### src/rtl/mbox_pkg.sv
// Shared types and helpers for the message-box transmit path.
// Provides the sender state enum, header field positions and length width.
package mbox_pkg;

  typedef enum logic [1:0] {
    IDLE,
    HDR,
    PAYLOAD
  } mbox_tx_state_e;

  // Length occupies the low header bits, ID the top bits.
  localparam int HDR_LEN_LSB = 0;

  function automatic int len_w(input int depth);
    return $clog2(depth + 1);
  endfunction

  function automatic int hdr_id_lsb(input int dw, input int idw);
    return dw - idw;
  endfunction

endpackage

### src/rtl/mbox_msg_buf.sv
// Payload word store: DEPTH x DATA_WIDTH array, no reset.
// Ports: clk, we_i/waddr_i/wdata_i write, raddr_i/rdata_o comb read.
module mbox_msg_buf #(
  parameter int DATA_WIDTH = 32,
  parameter int DEPTH      = 8,
  localparam int IDX_W     = $clog2(DEPTH)
) (
  input  logic                  clk,
  input  logic                  we_i,
  input  logic [IDX_W-1:0]      waddr_i,
  input  logic [DATA_WIDTH-1:0] wdata_i,
  input  logic [IDX_W-1:0]      raddr_i,
  output logic [DATA_WIDTH-1:0] rdata_o
);

  logic [DATA_WIDTH-1:0] mem_q [DEPTH];

  always_ff @(posedge clk) begin
    if (we_i) mem_q[waddr_i] <= wdata_i;
  end

  assign rdata_o = mem_q[raddr_i];

endmodule

### src/rtl/mbox_msg_sender.sv
// Message-box sender: host loads payload, doorbell emits header + payload.
// Ports: host wr_en_i/wr_data_i/send_i/msg_id_i, status busy/done/drop, out_* stream.
module mbox_msg_sender
  import mbox_pkg::*;
#(
  parameter int DATA_WIDTH = 32,
  parameter int DEPTH      = 8,
  parameter int ID_WIDTH   = 8
) (
  input  logic                  clk,
  input  logic                  rst_n,
  input  logic                  wr_en_i,
  input  logic [DATA_WIDTH-1:0] wr_data_i,
  input  logic                  send_i,
  input  logic [ID_WIDTH-1:0]   msg_id_i,
  output logic                  busy_o,
  output logic                  done_o,
  output logic                  drop_o,
  output logic                  out_valid_o,
  input  logic                  out_ready_i,
  output logic [DATA_WIDTH-1:0] out_data_o,
  output logic                  out_last_o
);

  localparam int LEN_W  = len_w(DEPTH);
  localparam int IDX_W  = $clog2(DEPTH);
  localparam int ID_LSB = hdr_id_lsb(DATA_WIDTH, ID_WIDTH);

  mbox_tx_state_e state_q;

  logic [IDX_W-1:0]      wr_ptr_q;
  logic [IDX_W-1:0]      rd_ptr_q;
  logic [LEN_W-1:0]      count_q;
  logic [LEN_W-1:0]      len_q;
  logic [LEN_W-1:0]      len_d;
  logic [ID_WIDTH-1:0]   id_q;
  logic                  busy_q;
  logic                  valid_q;
  logic                  done_q;
  logic                  drop_q;
  logic                  wr_ok;
  logic                  xfer;
  logic                  last_w;
  logic [DATA_WIDTH-1:0] rd_data;
  logic [DATA_WIDTH-1:0] hdr;
  logic [DATA_WIDTH-1:0] data_w;

  assign wr_ok = (state_q == IDLE) && wr_en_i
              && (count_q < LEN_W'(DEPTH));
  assign xfer  = valid_q && out_ready_i;

  // A write accepted alongside the doorbell joins the message.
  assign len_d = count_q + LEN_W'(wr_ok);

  mbox_msg_buf #(
    .DATA_WIDTH(DATA_WIDTH),
    .DEPTH     (DEPTH)
  ) u_buf (
    .clk    (clk),
    .we_i   (wr_ok),
    .waddr_i(wr_ptr_q),
    .wdata_i(wr_data_i),
    .raddr_i(rd_ptr_q),
    .rdata_o(rd_data)
  );

  // Stream word decodes only registered state, so it is
  // stable while valid waits for ready.
  always_comb begin
    hdr = '0;
    hdr[ID_LSB +: ID_WIDTH]     = id_q;
    hdr[HDR_LEN_LSB +: LEN_W]   = len_q;
    data_w = '0;
    last_w = 1'b0;
    unique case (state_q)
      HDR: begin
        data_w = hdr;
        last_w = (len_q == '0);
      end
      PAYLOAD: begin
        data_w = rd_data;
        last_w = (LEN_W'(rd_ptr_q) == len_q - LEN_W'(1));
      end
      default: ;
    endcase
  end

  always_ff @(posedge clk or negedge rst_n) begin
    if (!rst_n) begin
      state_q  <= IDLE;
      wr_ptr_q <= '0;
      rd_ptr_q <= '0;
      count_q  <= '0;
      len_q    <= '0;
      id_q     <= '0;
      busy_q   <= 1'b0;
      valid_q  <= 1'b0;
      done_q   <= 1'b0;
      drop_q   <= 1'b0;
    end else begin
      done_q <= 1'b0;
      drop_q <= 1'b0;
      unique case (state_q)
        IDLE: begin
          if (wr_en_i) begin
            if (wr_ok) begin
              wr_ptr_q <= wr_ptr_q + IDX_W'(1);
              count_q  <= count_q + LEN_W'(1);
            end else begin
              drop_q <= 1'b1;
            end
          end
          if (send_i) begin
            id_q    <= msg_id_i;
            len_q   <= len_d;
            state_q <= HDR;
            busy_q  <= 1'b1;
            valid_q <= 1'b1;
          end
        end
        HDR: begin
          drop_q <= wr_en_i;
          if (xfer) begin
            rd_ptr_q <= '0;
            if (len_q == '0) begin
              state_q  <= IDLE;
              busy_q   <= 1'b0;
              valid_q  <= 1'b0;
              done_q   <= 1'b1;
              count_q  <= '0;
              wr_ptr_q <= '0;
            end else begin
              state_q <= PAYLOAD;
            end
          end
        end
        PAYLOAD: begin
          drop_q <= wr_en_i;
          if (xfer) begin
            if (last_w) begin
              state_q  <= IDLE;
              busy_q   <= 1'b0;
              valid_q  <= 1'b0;
              done_q   <= 1'b1;
              count_q  <= '0;
              wr_ptr_q <= '0;
              rd_ptr_q <= '0;
            end else begin
              rd_ptr_q <= rd_ptr_q + IDX_W'(1);
            end
          end
        end
        default: state_q <= IDLE;
      endcase
    end
  end

  assign busy_o      = busy_q;
  assign done_o      = done_q;
  assign drop_o      = drop_q;
  assign out_valid_o = valid_q;
  assign out_data_o  = data_w;
  assign out_last_o  = last_w;

endmodule
### config.mk
export PLATFORM = asap7
export DESIGN_NAME = mbox_msg_sender
export DESIGN_NICKNAME = d
export VERILOG_FILES = /design/src/rtl/mbox_pkg.sv /design/src/rtl/mbox_msg_buf.sv /design/src/rtl/mbox_msg_sender.sv
export SDC_FILE = /design/constraint.sdc
export NUM_CORES = 1
export LEC_CHECK = 0
export BUFFER_PORTS_ARGS = -buffer_cell BUFx2_ASAP7_75t_R
export CAP_MARGIN = 10
export CORE_MARGIN = 1
export CORE_UTILIZATION = 37
export CORNER = TC
export DETAILED_ROUTE_END_ITERATION = 16
export PLACE_DENSITY = 0.55
export SETUP_SLACK_MARGIN = 50.0
export SLEW_MARGIN = 5
export SYNTH_ARGS = -nofsm -noshare
export SYNTH_HDL_FRONTEND = slang
export SYNTH_HIERARCHICAL = 1
export SYNTH_MINIMUM_KEEP_SIZE = 0
export SYNTH_SLANG_ARGS = --single-unit
### constraint.sdc
# times in ps, capacitances in fF
create_clock -name clk -period 789 [get_ports clk]
set_input_delay 157.8 -clock clk [delete_from_list [all_inputs] [get_ports clk]]
set_output_delay 157.8 -clock clk [all_outputs]
set_load 2 [all_outputs]
==> metrics.md <==
| Metric | Value |
|---|---|
| First-pass GRT wire length | `5.799 mm` |
| Starting density of the core | `37.71%` |
| Total Routing Usage GR | `7.308%` |
| XOR/XNOR share of the synthesized area | `0.2511%` |
| N_diodes | `0` |
| Die span in y | `24.76 microns` |
| Via count | `12100` |
| Wire length per cell | `2.226 microns` |
| Post-synthesis adder-cell area fraction | `0%` |
| Leak Pwr | `156.6 nW` |
| Worst EP arrival | `499 ps` |
| # hold bufs at CTS | `0` |
| CTS tree | `built` |
| Worst Hold Class | `reg -> reg` |
| Horiz. Die Dim | `24.76 microns` |
| Design Power | `0.002221 W` |
| Peak supply drop | `2.879 mV` |
| Gr ovfl total | `0` |
| Remaining DRCs | `0` |
| Routability cong. | `0.5194` |
| Critical path required time | `631 ps` |
| Setup violators final | `0` |
| Port bufs | `81` |
| Clock buffer depth | `3` |
| Clock Root Buffer | `BUFx8` |
| Top post-synthesis cells by count | `256 x DFFHQNx1, 242 x AO21x1, 237 x NOR2x1` |
| Via-to-Cell Ratio | `7.125` |
| Clock skew | `8.489 ps` |
| Asr flop ratio synth | `9.541%` |
| IO Count | `82` |
| Largest family of logic cells by synthesized area | `simple AND/OR/NAND/NOR gates` |
| Cell count after synthesis | `1492` |
| Nets | `1569` |
| Period utilization | `83.18%` |
| Synth cell types | `33` |
| Complex-gate fraction of the synthesized area | `22.92%` |
| Setup TNS | `0 ps` |
| MaxCap Viol Count | `0` |
| Clock Latency Late Sink | `86 ps` |
| Most frequent cell after synthesis | `DFFHQNx1` |
| CP Launch Type | `register` |
| RSZ-0062 raised after global routing | `no` |
| Routed wire length | `3.780 mm` |
| FF+latch area | `84.88 sq um` |
| Post-DP Area | `194.4 sq um` |
| Simple-gate share of the synthesized area | `23.07%` |
| CP Max Fanout | `68` |
| Area Overhead vs Synth | `4.458%` |
| Max Slew Vio Count | `0` |
| Post-CTS setup buffers | `0` |
| Routed Antenna Nets | `0` |
| Yosys reg bits | `283` |
| Predominant post-synthesis flop cell | `DFFHQNx1` |
| CTS resizes | `0` |
| Slew headroom | `21.89%` |
| Footprint of the multi-input gates | `88.62 sq um` |
| Final Hold Viols | `0` |
| CTS H-Tree Depth | `1` |
| Area leader, netlist | `DFFHQNx1` |
| Cell area after synthesis | `191.6 sq um` |
| P per Cell Area | `11100 nW/um^2` |
| Avg Inst Size Synth | `0.1284 sq um` |
| Final critical-path setup slack | `132.7 ps` |
| 1st-iter DRT viols | `270` |
| WS Path Type | `reg -> out` |
| Yosys warnings | `33` |
| CP Capture Type | `output pin` |
| Worst slew pin tran | `249.9 ps` |
| Status | `completed` |
| Area contributors post-synth | `DFFHQNx1 39%, AO21x1 11%, NOR2x1 11%` |
| Cts bufs inserted | `17` |
| DPL Wire Length | `2.159 mm` |
| Pre-CTS setup slack | `226.8 ps` |
| Layout cell share with drive strength beyond 1 | `21.08%` |
| Site row count | `83` |
| Reg clk slew, reported paths | `16 ps` |
| Fillers | `2512` |
| Fmax | `1524 MHz` |
| Die footprint | `613.0 sq um` |
| Core footprint | `508.3 sq um` |
| Hold path cells | `1` |
| Vias in the first global route | `10940` |
| Sequential area share after synthesis | `44.29%` |
| Final instance area | `200.2 sq um` |
| Yosys top cell area share | `38.95%` |
| R2R depth | `7` |
| Final Critical Period | `656.3 ps` |
| Pin count of the biggest net entering global routing | `69` |
| Clock sinks | `283` |
| DRT Pass-1 Iters | `4` |
-- cell type report --
class                   instances  area share (%)
flip-flops and latches        283           42.40
inverters                     163           3.591
clock buffers                  24           2.804
clock inverters                 3          0.1020
well taps                     166           2.418
repair buffers                 95           3.824
multi-input cells             937           44.27
tie cells                      27          0.5900
-- per-layer routing --
metal	track usage (%)	routed length, microns
M7	0	0
M2	18.51	1761
M6	0	0
M4	1.476	218
M3	14.12	1706
M5	1.552	93
-- stage by stage --
step | util (%) | instances | hold slack (ps)
floorplan | - | 1518 | 56.03
global placement | 38.24 | 1671 | 57.63
detailed placement | 38.24 | 1671 | 58.54
CTS | 39.39 | 1698 | 58.12
global route | 39.39 | 1698 | 61.57
finish | 39.39 | 1698 | 58.58
-- worst paths after layout --
path | startpoint | to | slack (ps)
max in group asynchronous | rst_n | id_q[6] | 667
min | out_valid_o | out_valid_o | 59
max | rd_ptr_q[0] | out_data_o[24] | 133
max reg2reg | state_q[0] | u_buf/mem_q[7][20] | 322
min in group asynchronous | rst_n | done_o | 90
min reg2reg | out_valid_o | out_valid_o | 59
-- power breakdown --
part / switching, W / internal (W)
Combinational: 0.000437 / 0.000502
Clock: 0.000144 / 0.000147
Sequential: 0.000168 / 0.000824
Total: 0.000749 / 0.00147
-- critical path: stages (launching register included) --
cell         delay, ps
DFFASRHQNx1         85
INVx4               71
BUFx6f              74
NAND2x1             14
OA211x2             40
OR4x1               45
AO22x1              30
BUFx2               23
-- flip-flops by register name (all words and copies together), names as in the netlist --
name / count
len_q: 4
id_q: 8
drop_o: 1
count_q: 4
rd_ptr_q: 3
out_valid_o: 1
done_o: 1
wr_ptr_q: 3
state_q: 2
u_buf/mem_q: 256
-- layout by cell type, fill, tap and decap left out, drive strengths merged --
cell type / Yosys / routed
DFFHQN: 256 / 256
AO21: 242 / 242
NOR2: 237 / 237
INV: 163 / 166
NAND2: 165 / 165
OA211: 132 / 132
BUF: 108 / 119
OA21: 38 / 38
OR4: 34 / 34
AND3: 30 / 30
DFFASRHQN: 27 / 27
TIEHI: 1 / 27
AND2: 17 / 17
AO22: 12 / 12
AND4: 7 / 7
OR2: 4 / 4
AO221: 4 / 4
XNOR2: 3 / 3
AO32: 3 / 3
AOI21: 3 / 3
OAI21: 3 / 3
OR3: 1 / 1
AO31: 1 / 1
OR5: 1 / 1
-- logic make-up (layout without fill, tap and decap cells) --
logic type | after synthesis | in the layout
flip-flops | 283 | 283
buffers and inverters | 271 | 285
AND/OR/NAND/NOR | 496 | 496
AO/OA/AOI/OAI | 438 | 438
XOR/XNOR | 3 | 3
other | 1 | 27
Power figures use the tool's default switching activity.
